==> config.mk <==
export PLATFORM = ihp-sg13g2
export DESIGN_NAME = nubus_arb_sequencer
export DESIGN_NICKNAME = d
export VERILOG_FILES = /design/src/rtl/nubus_pkg.sv /design/src/rtl/nubus_bus_tracker.sv /design/src/rtl/nubus_arb_sequencer.sv
export SDC_FILE = /design/constraint.sdc
export NUM_CORES = 1
export LEC_CHECK = 0
export BUFFER_PORTS_ARGS = -buffer_cell sg13g2_buf_2
export CELL_PAD_IN_SITES_DETAIL_PLACEMENT = 2
export CELL_PAD_IN_SITES_GLOBAL_PLACEMENT = 2
export CORE_AREA = 18 18 81 84
export DETAILED_ROUTE_END_ITERATION = 7
export DIE_AREA = 0 0 99 102
export HOLD_SLACK_MARGIN = 0.02
export PLACE_DENSITY = 0.68
export SLEW_MARGIN = 20
export SYNTH_ARGS = -nofsm -noshare
export SYNTH_HDL_FRONTEND = slang
export SYNTH_SLANG_ARGS = --single-unit
export TNS_END_PERCENT = 10
==> constraint.sdc <==
create_clock -name nub_clkn -period 1.19 [get_ports nub_clkn]
set_clock_uncertainty 0.2 [all_clocks]
set_input_delay 0.238 -clock nub_clkn [delete_from_list [all_inputs] [get_ports nub_clkn]]
set_output_delay 0.238 -clock nub_clkn [all_outputs]
set_load 0.01 [all_outputs]
==> src/rtl/nubus_pkg.sv <==
// nubus_pkg: shared NuBus arbitration types and constants
// Ports: none (package)
package nubus_pkg;
    localparam int NUBUS_MIN_ARB_CYCLES = 2;
    typedef enum logic [2:0] {IDLE, WAIT_FAIR, ARB, WAIT_BUS, GRANT, OWN} arb_st_t;
endpackage

==> src/rtl/nubus_bus_tracker.sv <==
// nubus_bus_tracker: tracks whether a NuBus transaction is in flight
// Ports: clk/rst (sync, active high), startn_i/ackn_i sampled START*/ACK*,
//        bus_free_o = no tenure open, or the open one is acknowledging this cycle
module nubus_bus_tracker (
    input  logic clk,
    input  logic rst,
    input  logic startn_i,
    input  logic ackn_i,
    output logic bus_free_o
);
    logic busy_q, busy_d;
    // START with ACK is an attention cycle and leaves the flag alone
    always_comb busy_d = (~ackn_i & startn_i) ? 1'b0 : (ackn_i & ~startn_i) ? 1'b1 : busy_q;
    always_ff @(posedge clk) busy_q <= rst ? 1'b0 : busy_d;
    assign bus_free_o = ~busy_q | ~ackn_i;
endmodule

==> src/rtl/nubus_arb_sequencer.sv <==
// nubus_arb_sequencer: sequences this card's NuBus bus request, arbitration and tenure
// Ports: nub_clkn/nub_reset clock and sync active-high reset; nub_rqstn/nub_startn/nub_ackn
//        sampled bus lines; arb_grant contender result; arbcyn/rqst_oe contender and RQST*
//        drives; mst_req/mst_busy from the local master; mst_grant start pulse, mst_owner tenure
module nubus_arb_sequencer import nubus_pkg::*; #(
    parameter int ARB_CYCLES = NUBUS_MIN_ARB_CYCLES,
    parameter bit FAIR       = 1'b1
) (
    input  logic nub_clkn,
    input  logic nub_reset,
    input  logic nub_rqstn,
    input  logic nub_startn,
    input  logic nub_ackn,
    input  logic arb_grant,
    output logic arbcyn,
    output logic rqst_oe,
    input  logic mst_req,
    output logic mst_grant,
    input  logic mst_busy,
    output logic mst_owner
);
    localparam int CW = $clog2(ARB_CYCLES + 1);
    localparam logic [CW-1:0] ARB_MAX = CW'(ARB_CYCLES);
    arb_st_t state_q, state_d;
    logic [CW-1:0] arb_cnt_q, arb_cnt_d, arb_cnt_inc;
    logic fair_hold_q, fair_hold_d, busy_seen_q, busy_seen_d, bus_free;
    nubus_bus_tracker u_bus (
        .clk       (nub_clkn),
        .rst       (nub_reset),
        .startn_i  (nub_startn),
        .ackn_i    (nub_ackn),
        .bus_free_o(bus_free)
    );
    // the window is judged on the count including the current ARB cycle
    assign arb_cnt_inc = (arb_cnt_q == ARB_MAX) ? arb_cnt_q : arb_cnt_q + CW'(1);
    always_comb begin
        state_d     = state_q;
        arb_cnt_d   = arb_cnt_q;
        fair_hold_d = fair_hold_q;
        busy_seen_d = 1'b0;
        case (state_q)
            IDLE:
                if (mst_req) begin
                    if (FAIR && fair_hold_q && !nub_rqstn) state_d = WAIT_FAIR;
                    else begin
                        state_d     = ARB;
                        arb_cnt_d   = '0;
                        fair_hold_d = 1'b0;
                    end
                end
            WAIT_FAIR:
                if (!mst_req) state_d = IDLE;
                else if (nub_rqstn) begin
                    state_d     = ARB;
                    arb_cnt_d   = '0;
                    fair_hold_d = 1'b0;
                end
            ARB:
                if (!mst_req) state_d = IDLE;
                else if (!nub_startn) arb_cnt_d = '0;
                else if (arb_cnt_inc == ARB_MAX && arb_grant) state_d = WAIT_BUS;
                else arb_cnt_d = arb_cnt_inc;
            WAIT_BUS:
                if (!mst_req) state_d = IDLE;
                else if (!arb_grant) begin
                    state_d   = ARB;
                    arb_cnt_d = '0;
                end else if (bus_free) state_d = GRANT;
            GRANT: state_d = OWN;
            OWN: begin
                busy_seen_d = busy_seen_q | mst_busy;
                if (busy_seen_q && !mst_busy) begin
                    state_d     = IDLE;
                    fair_hold_d = FAIR;
                end
            end
            default: state_d = IDLE;
        endcase
    end
    always_ff @(posedge nub_clkn) begin
        if (nub_reset) begin
            state_q     <= IDLE;
            arb_cnt_q   <= '0;
            fair_hold_q <= 1'b0;
            busy_seen_q <= 1'b0;
        end else begin
            state_q     <= state_d;
            arb_cnt_q   <= arb_cnt_d;
            fair_hold_q <= fair_hold_d;
            busy_seen_q <= busy_seen_d;
        end
    end
    assign rqst_oe   = (state_q == ARB) || (state_q == WAIT_BUS);
    assign arbcyn    = ~rqst_oe;
    assign mst_grant = state_q == GRANT;
    assign mst_owner = mst_grant || (state_q == OWN);
endmodule
==> results of run 1 <==
cell usage after synthesis, types with 2 or more instances:
| master | n |
|---|---|
| nand3b_1 | 2 |
| inv_1 | 4 |
| nand2_1 | 5 |
| nor2b_1 | 4 |
| o21ai_1 | 5 |
| nor3_1 | 5 |
| a221oi_1 | 4 |
| dfrbpq_1 | 8 |
| a21oi_1 | 7 |
| nand3_1 | 4 |
| nor2_1 | 8 |
state kept, by name, indices dropped and copies added, names as in the netlist:
name,flops
state_q,3
fair_hold_q,1
busy_seen_q,1
u_bus.busy_q,1
arb_cnt_q,2
critical path: stages (launching register included):
cell      delay [ns]
dfrbpq_2        0.21
nand2b_2        0.11
buf_4           0.09
inv_4           0.02
and4_1          0.16
nand3_1         0.12
nand2_2         0.06
buf_2           0.09
mux2_1          0.15
worst paths after layout:
kind	start	endpoint	depth (start not counted)
setup / recovery	state_q[2]	state_q[0]	8
hold / removal	nub_ackn	u_bus.busy_q	3
setup reg to reg	state_q[2]	state_q[0]	8
hold reg to reg	u_bus.busy_q	u_bus.busy_q	2
logic make-up (layout without fill, tap and decap cells):
logic type             after synthesis  count (layout)  synth area share
AND/OR/NAND/NOR                     38              38            0.3600
AO/OA/AOI/OAI                       16              16            0.1673
flip-flops                           8               8            0.3927
buffers and inverters                6              55           0.04000
other                                1               8          0.007273
XOR/XNOR                             1               1           0.01455
multiplexers                         1               1           0.01818
repair_timing:
action                                  4_1_cts  5_1_grt
pin swaps                                     5        4
endpoints found under the setup margin        7        9
hold endpoints to repair                      1        0
gates resized for setup                       8        4
hold buffers                                  1        0
setup buffers                                 3        4
routing by layer:
metal	up-vias	part of all wire	wire length (um)
Metal5	-	0	0
Metal4	0	0.018	52
Metal3	8	0.35	1020
Metal2	290	0.63	1836
Metal1	363	-	-
power groups by stage:
stage | clock [mW] | sequential [mW] | combinational [mW]
floorplan | 0 | 0.447 | 0.193
finish | 0.133 | 0.448 | 0.454
CTS | 0.137 | 0.448 | 0.414
global placement | 0 | 0.448 | 0.368
detailed placement | 0 | 0.449 | 0.381
global route | 0.150 | 0.454 | 0.511
area by class of cell:
type / count / area, um^2
Tie cell: 8 / 58.06
Timing Repair Buffer: 46 / 399.2
Multi-Input combinational cell: 56 / 577.0
Clock buffer: 4 / 34.47
Fill cell: 302 / 2508
Sequential cell: 8 / 399.2
Inverter: 5 / 34.47
layout by cell type, fill, tap and decap left out, types with 2 or more instances in the layout:
cell type,n
a21oi_1,7
a221oi_1,4
buf_1,29
buf_2,17
buf_4,2
dfrbpq_1,4
dfrbpq_2,4
inv_1,3
nand2_1,5
nand3_1,4
nand3b_1,2
nor2_1,7
nor2b_1,4
nor3_1,3
nor3_2,2
o21ai_1,5
tiehi,8
through the flow:
step,hold slack [ns],cell area [um^2],TNS (ns),worst slack (ns),utilization
2_1_floorplan,0.07389,1051,0,0.001850,-
3_3_place_gp,0.08575,1355,-0.3960,-0.1165,0.3380
3_5_place_dp,0.1034,1355,-0.6248,-0.1781,0.3380
4_1_cts,0.07995,1455,-0.2516,-0.08804,0.3629
5_1_grt,0.08301,1502,-1.006,-0.2204,0.3747
6_report,0.08142,1502,-0.3745,-0.1265,0.3747
==> results.json, run 1 <==
{
  "ir_worst_vdd_v": 0.005006,
  "grt_start_max_net_pins": 8,
  "clock_path_buffers": 2,
  "die_w_um": 99,
  "grtUsageTotal": 0.04370,
  "power_switching_uw": 326.3,
  "initial_core_util": 0.2489,
  "area_growth_pct": 50.55,
  "r2r_setup_slack_ns": -0.13,
  "instances_no_fill": 127,
  "drive_gt1_frac": 0.2520,
  "n_antenna_cell": 0,
  "comb_power_share": 0.438,
  "power.total_mw": 1.035,
  "cts_tree": "done",
  "portBuffers": 11,
  "drc": 0,
  "min_path_type": "in2reg",
  "outcome": "finished with violations",
  "overflow": 0,
  "drv_fanout": 0,
  "period_needed_ns": 1.316,
  "via_count": 661,
  "wl_per_cell_um": 22.91,
  "fmaxAchievable_ghz": 0.7596,
  "slew_violations": 0,
  "period_share": 1.106,
  "critPathCaptureType": "register",
  "htree_levels": 1,
  "p_leak_nw": 157.8,
  "maxSlewHeadroom": 0.9049,
  "place_inst": 115,
  "post_drt_via_cell_ratio": 5.205,
  "cp.required_ns": 1.05,
  "die_y_um": 102,
  "worstPathArrival_ns": 1.18,
  "ys_warn_count": 1,
  "clockPowerShare": 0.128,
  "synth_top_area_frac": 0.3927,
  "post_synth_num_cell_types": 26,
  "boundaryPins": 12,
  "finalWirelength_mm": 2.909,
  "gp_congestion": 0.4720,
  "rows": 17,
  "insertion_delay_ns": 0.17,
  "worst_slack_ns": -0.1265,
  "p_int_uw": 708.5,
  "grt.busiest_layer": "Metal2",
  "drv_cap": 0,
  "crit_path_start_kind": "register",
  "tightest_slew_ns": 0.2384,
  "nNetsFinal": 136,
  "synth_area_um2": 997.9,
  "swShare": 0.3153,
  "grtUsagemetal2": 0.1218,
  "grt_pass1_vias": 768,
  "antenna_found_initial": 0,
  "yosys.area.top_type": "dfrbpq_1",
  "p_per_area_mw_per_mm2": 688.9,
  "tapCellCount": 0,
  "postSynthAreaPerCell_um2": 14.06,
  "ys_seq_elements": 8,
  "grtUsagemetal4": 0,
  "ys_top_cells_by_area": "dfrbpq_1 (39%), a21oi_1 (6.4%), a221oi_1 (5.8%)",
  "use_metal3": 0.05946,
  "final_hold_viol_count": 0,
  "synth_flop_cell": "dfrbpq_1",
  "setup_viol": 5,
  "grt_first_pass_wirelength_mm": 4.644,
  "path_max_fanout": 5,
  "fp.dieArea_mm2": 0.01010,
  "clockRootBuffer": "buf_2",
  "netlist_instances": 71,
  "first_pass_iters": 4,
  "core_area_mm2": 0.004010,
  "crit_type": "reg2reg",
  "failed_checks": "setup timing",
  "cts_buffers": 3,
  "clock_sinks": 8,
  "antenna_left": 0,
  "drtIter0Drc": 46,
  "place_hpwl_mm": 2.221,
  "clkTransAtPathRegs_ns": 0.07,
  "seq_area_frac_synth": 0.3927,
  "rsz0062_at_grt": "true",
  "seq_power_share": 0.433
}
Power figures use the tool's default switching activity.
==> inputs of run 2 (changes only) <==
PLACE_DENSITY = 0.66   (was 0.68)
clock period = 1.55 ns   (was 1.19 ns; I/O delays follow)
==> run 2 against run 1 <==
The run now ends clean. Via count decreased by 15%. Flip-flop and latch count is the same. Critical path depth is 3 lower. Final cell count is 25% lower. Sequential share of layout area grew 6.2 points. Routed wire length is 21% lower. Non-clock buffer count shrank 31. Design area shrank 20%. Core utilization down 7.6 points. Largest power group is now sequential cells. Highest routed layer unchanged.
==> results.json, run 2 (synthesized netlist as in run 1, its figures left out) <==
{
  "cp.required_ns": 1.36,
  "boundaryPins": 12,
  "path_max_fanout": 8,
  "cts_tree": "done",
  "overflow": 0,
  "grt_start_max_net_pins": 9,
  "stdcell_area_mm2": 0.001198,
  "post_drt_via_cell_ratio": 5.916,
  "instances_no_fill": 95,
  "place_area_mm2": 0.001170,
  "drv_fanout": 0,
  "rsz0062_at_grt": "false",
  "portBuffers": 11,
  "post-cts-setup-buffers": 0,
  "crit_type": "reg2reg",
  "fp.dieArea_mm2": 0.01010,
  "drive_gt1_frac": 0.1895,
  "grt_pass1_vias": 626,
  "place_hpwl_mm": 1.867,
  "clock_sinks": 8,
  "cts_buffers": 3,
  "grtUsageTotal": 0.03838,
  "clock_path_buffers": 2,
  "fmaxAchievable_ghz": 0.7030,
  "antenna_found_initial": 0,
  "ir_worst_vdd_v": 0.003382,
  "final_hold_viol_count": 0,
  "multiInputGateArea_um2": 558.8,
  "period_share": 0.9177,
  "drv_cap": 0,
  "setup_viol": 0,
  "worstPathArrival_ns": 1.23,
  "antenna_left": 0,
  "tapCellCount": 0,
  "die_w_um": 99,
  "drc": 0,
  "largest_reg_flops": 3,
  "nNetsFinal": 105,
  "crit_path_start_kind": "register",
  "cts_hold_buffers": 0,
  "insertion_delay_ns": 0.16,
  "initial_core_util": 0.2489,
  "period_needed_ns": 1.422,
  "p_leak_nw": 173.7,
  "core_area_mm2": 0.004010,
  "maxSlewHeadroom": 0.8936,
  "via_count": 562,
  "min_path_type": "reg2reg",
  "gp_congestion": 0.4545,
  "slew_violations": 0,
  "htree_levels": 1,
  "tightest_slew_ns": 0.2667,
  "place_inst": 92,
  "die_y_um": 102,
  "seq_area_um2": 391.9,
  "final.fill_count": 306,
  "final.setup.tns_ns": 0,
  "post_cts_resized": 0,
  "outcome": "finished, final reports clean",
  "postLayoutCoreUtil": 0.2986,
  "final_cell_mix": "buf_2 (14), nor2_1 (8), dfrbpq_1 (8), tiehi (8), a21oi_1 (7)",
  "grt_first_pass_wirelength_mm": 4.089,
  "p_per_area_mw_per_mm2": 551.0,
  "critPathCaptureType": "register",
  "area_growth_pct": 20.00,
  "top_register": "state_q",
  "rows": 17,
  "clkTransAtPathRegs_ns": 0.06,
  "layout_commonest_cell": "buf_2",
  "clockRootBuffer": "buf_2",
  "wl_per_cell_um": 24.27,
  "top_regs": "state_q (3), arb_cnt_q (2)",
  "first_pass_iters": 3,
  "drtIter0Drc": 38,
  "n_antenna_cell": 0,
  "finalWirelength_mm": 2.306
}
[run 2: changes by cell type in the layout (fill, tap and decap cells not counted), sizes merged]
cell | previous run | this run
dlygate4sd3 | 1 | 0
buf | 49 | 18
[run 2: cell type report]
class,instances,share of cell area
flip-flops and latches,8,0.3273
tie cells,8,0.04849
multi-input cells,56,0.4667
inverters,5,0.02727
clock buffers,3,0.02273
repair buffers,15,0.1076
[run 2: power breakdown]
group,switching (mW),internal [mW]
sequential,0.0303,0.317
clock,0.0506,0.0385
combinational,0.125,0.0991
total,0.205,0.454
[run 2: metal layers]
layer | wire [um] | share of wire | track usage
Metal4 | 31 | 0.013 | 0
Metal2 | 1293 | 0.56 | 0.1086
Metal3 | 981 | 0.43 | 0.05091
Metal5 | 0 | 0 | 0
[run 2: per-stage QoR]
stage | hold WS, ns | setup WS [ns] | total power, mW
detailed placement | 0.09870 | 0.08232 | 0.5746
global placement | 0.08953 | 0.1071 | 0.5721
floorplan | 0.07389 | 0.3190 | 0.4896
CTS | 0.1155 | 0.1130 | 0.6668
finish | 0.1086 | 0.1276 | 0.6598
global route | 0.1302 | 0.001593 | 0.7121
[run 2: path summary, 6_finish.rpt]
path | end | slack [ns] | cells past startpoint | start
worst max register to register | state_q[2] | 0.13 | 5 | state_q[2]
worst min-delay path | busy_seen_q | 0.11 | 2 | busy_seen_q
worst max-delay path | state_q[2] | 0.13 | 5 | state_q[2]
worst min register to register | busy_seen_q | 0.11 | 2 | busy_seen_q
[run 2: critical path: stages (launching register included)]
cell and delay [ns]:
dfrbpq_1 0.27, or3_1 0.13, o21ai_1 0.08, a221oi_1 0.27, nand2_2 0.12, a221oi_1 0.19
==> inputs of run 3 (changes only) <==
PLACE_DENSITY = 0.65   (was 0.66)
SLEW_MARGIN = 10   (was 20)
==> run 3 against run 2 <==
Combinational power decreased by 4%. Via count shrank 0.89%. Fmax up 1.4%. Clock-buffer cell count stayed put. Sequential power about the same. Sequential share of layout area rose by 0.20 points. First-iteration DRC count is 50% lower. Setup slack better by 0.020 ns. Design area fell by 0.61%. Critical endpoint unchanged. Largest cell class unchanged.
==> results.json, run 3 (synthesized netlist as in run 1, its figures left out) <==
{
  "clock_sinks": 8,
  "critical-path-max-stage-delay_ns": 0.27,
  "period_share": 0.9046,
  "wl_per_cell_um": 23.51,
  "first_pass_iters": 4,
  "drtIter0Drc": 19,
  "drive_gt1_frac": 0.1915,
  "die_w_um": 99,
  "cpMostUsedCell": "a221oi_1",
  "top_register": "state_q",
  "final.setup.tns_ns": 0,
  "critPathCaptureType": "register",
  "maxSlewHeadroom": 0.9001,
  "htree_levels": 1,
  "outcome": "finished, final reports clean",
  "rr_endpoint": "state_q[2]",
  "postLayoutCoreUtil": 0.2968,
  "power.total_uw": 648.6,
  "clock_path_buffers": 2,
  "drv_cap": 0,
  "p_leak_nw": 173.6,
  "post_cts_resized": 0,
  "critPathBufInv": 0,
  "hold_depth": 2,
  "tapCellCount": 0,
  "tightest_slew_ns": 0.2505,
  "cts_hold_buffers": 0,
  "insertion_delay_ns": 0.15,
  "rows": 17,
  "rsz0062_at_grt": "false",
  "grt_first_pass_wirelength_mm": 3.852,
  "slew_violations": 0,
  "crit_slowest_cell": "dfrbpq_1",
  "post_drt_via_cell_ratio": 5.926,
  "finalWirelength_mm": 2.210,
  "worstSetupStartpoint": "state_q[2]",
  "fmaxAchievable_ghz": 0.7132,
  "setup_viol": 0,
  "top_regs": "state_q (3), arb_cnt_q (2)",
  "critPathTopFamily": "compound AO/OA/AOI/OAI gates",
  "initial_core_util": 0.2489,
  "worstHoldStart": "busy_seen_q",
  "place_hpwl_mm": 1.809,
  "r2r_setup_slack_ns": 0.15,
  "worstPathArrival_ns": 1.21,
  "cts_tree": "done",
  "clkTransAtPathRegs_ns": 0.05,
  "fp.dieArea_mm2": 0.01010,
  "area_growth_pct": 19.27,
  "post-cts-setup-buffers": 0,
  "min_to": "busy_seen_q",
  "cp.required_ns": 1.35,
  "min_path_type": "reg2reg",
  "nNetsFinal": 104,
  "r2r.worst_path.cells": 5,
  "final.fill_count": 306,
  "largest_reg_flops": 3,
  "die_y_um": 102,
  "grtUsageTotal": 0.03525,
  "crit_type": "reg2reg",
  "path_cells": "or3_1, o21ai_1, a221oi_1, nand2_2, a221oi_1",
  "portBuffers": 11,
  "grt_start_max_net_pins": 9,
  "boundaryPins": 12,
  "antenna_found_initial": 0,
  "cts_buffers": 3,
  "core_area_mm2": 0.004010,
  "drv_fanout": 0,
  "final_hold_viol_count": 0,
  "period_needed_ns": 1.402,
  "antenna_left": 0,
  "layout_commonest_cell": "buf_2",
  "path_max_fanout": 8,
  "grt_pass1_vias": 630,
  "via_count": 557,
  "worstReg2RegStart": "state_q[2]",
  "p_per_area_mw_per_mm2": 544.9,
  "worst_slack_ns": 0.1478,
  "overflow": 0,
  "final_cell_mix": "buf_2 (14), nor2_1 (8), dfrbpq_1 (8), tiehi (8), a21oi_1 (7)",
  "dp_slack_ns": 0.06368,
  "clockRootBuffer": "buf_2",
  "crit_path_start_kind": "register",
  "drc": 0,
  "ir_worst_vdd_v": 0.002948,
  "gp_congestion": 0.4541,
  "n_antenna_cell": 0
}
==> run 3: layout make-up <==
cell class / instances / area, um^2 / area share
Clock buffer: 3 / 27.22 / 0.02287
Inverter: 5 / 32.66 / 0.02744
Multi-Input combinational cell: 56 / 558.8 / 0.4695
Sequential cell: 8 / 391.9 / 0.3293
Tie cell: 8 / 58.06 / 0.04878
Timing Repair Buffer: 14 / 121.6 / 0.1021
==> run 3: metal layers <==
layer / routed length, um / global-route usage / up-vias
Metal1: - / - / 297
Metal2: 1273 / 0.09309 / 258
Metal3: 918 / 0.05203 / 2
Metal4: 18 / 0 / 0
Metal5: 0 / 0 / -
==> run 3: per-stage QoR <==
step	cells	hold slack [ns]	cell area, um^2
2_1_floorplan	78	0.07389	1049
3_3_place_gp	91	0.09305	1163
3_5_place_dp	91	0.09559	1163
4_1_cts	94	0.1098	1190
5_1_grt	94	0.1371	1190
6_report	94	0.1037	1190
==> run 3: worst max-delay path by stage <==
stage	end	slack [ns]	cells past startpoint
global route	state_q[2]	0.03	5
floorplan	state_q[2]	0.32	5
CTS	state_q[2]	0.13	5
global placement	state_q[2]	0.11	6
detailed placement	state_q[2]	0.06	6
finish	state_q[2]	0.15	5
==> run 3: tightest hold or removal path, stage by stage (launching register included) <==
cell,delay (ns)
dfrbpq_1,0.18
nor2_1,0.05
nor3_1,0.04
==> run 3: power breakdown <==
group	switching [mW]	internal (mW)
Combinational	0.119	0.0963
Clock	0.0461	0.0383
Sequential	0.0314	0.317
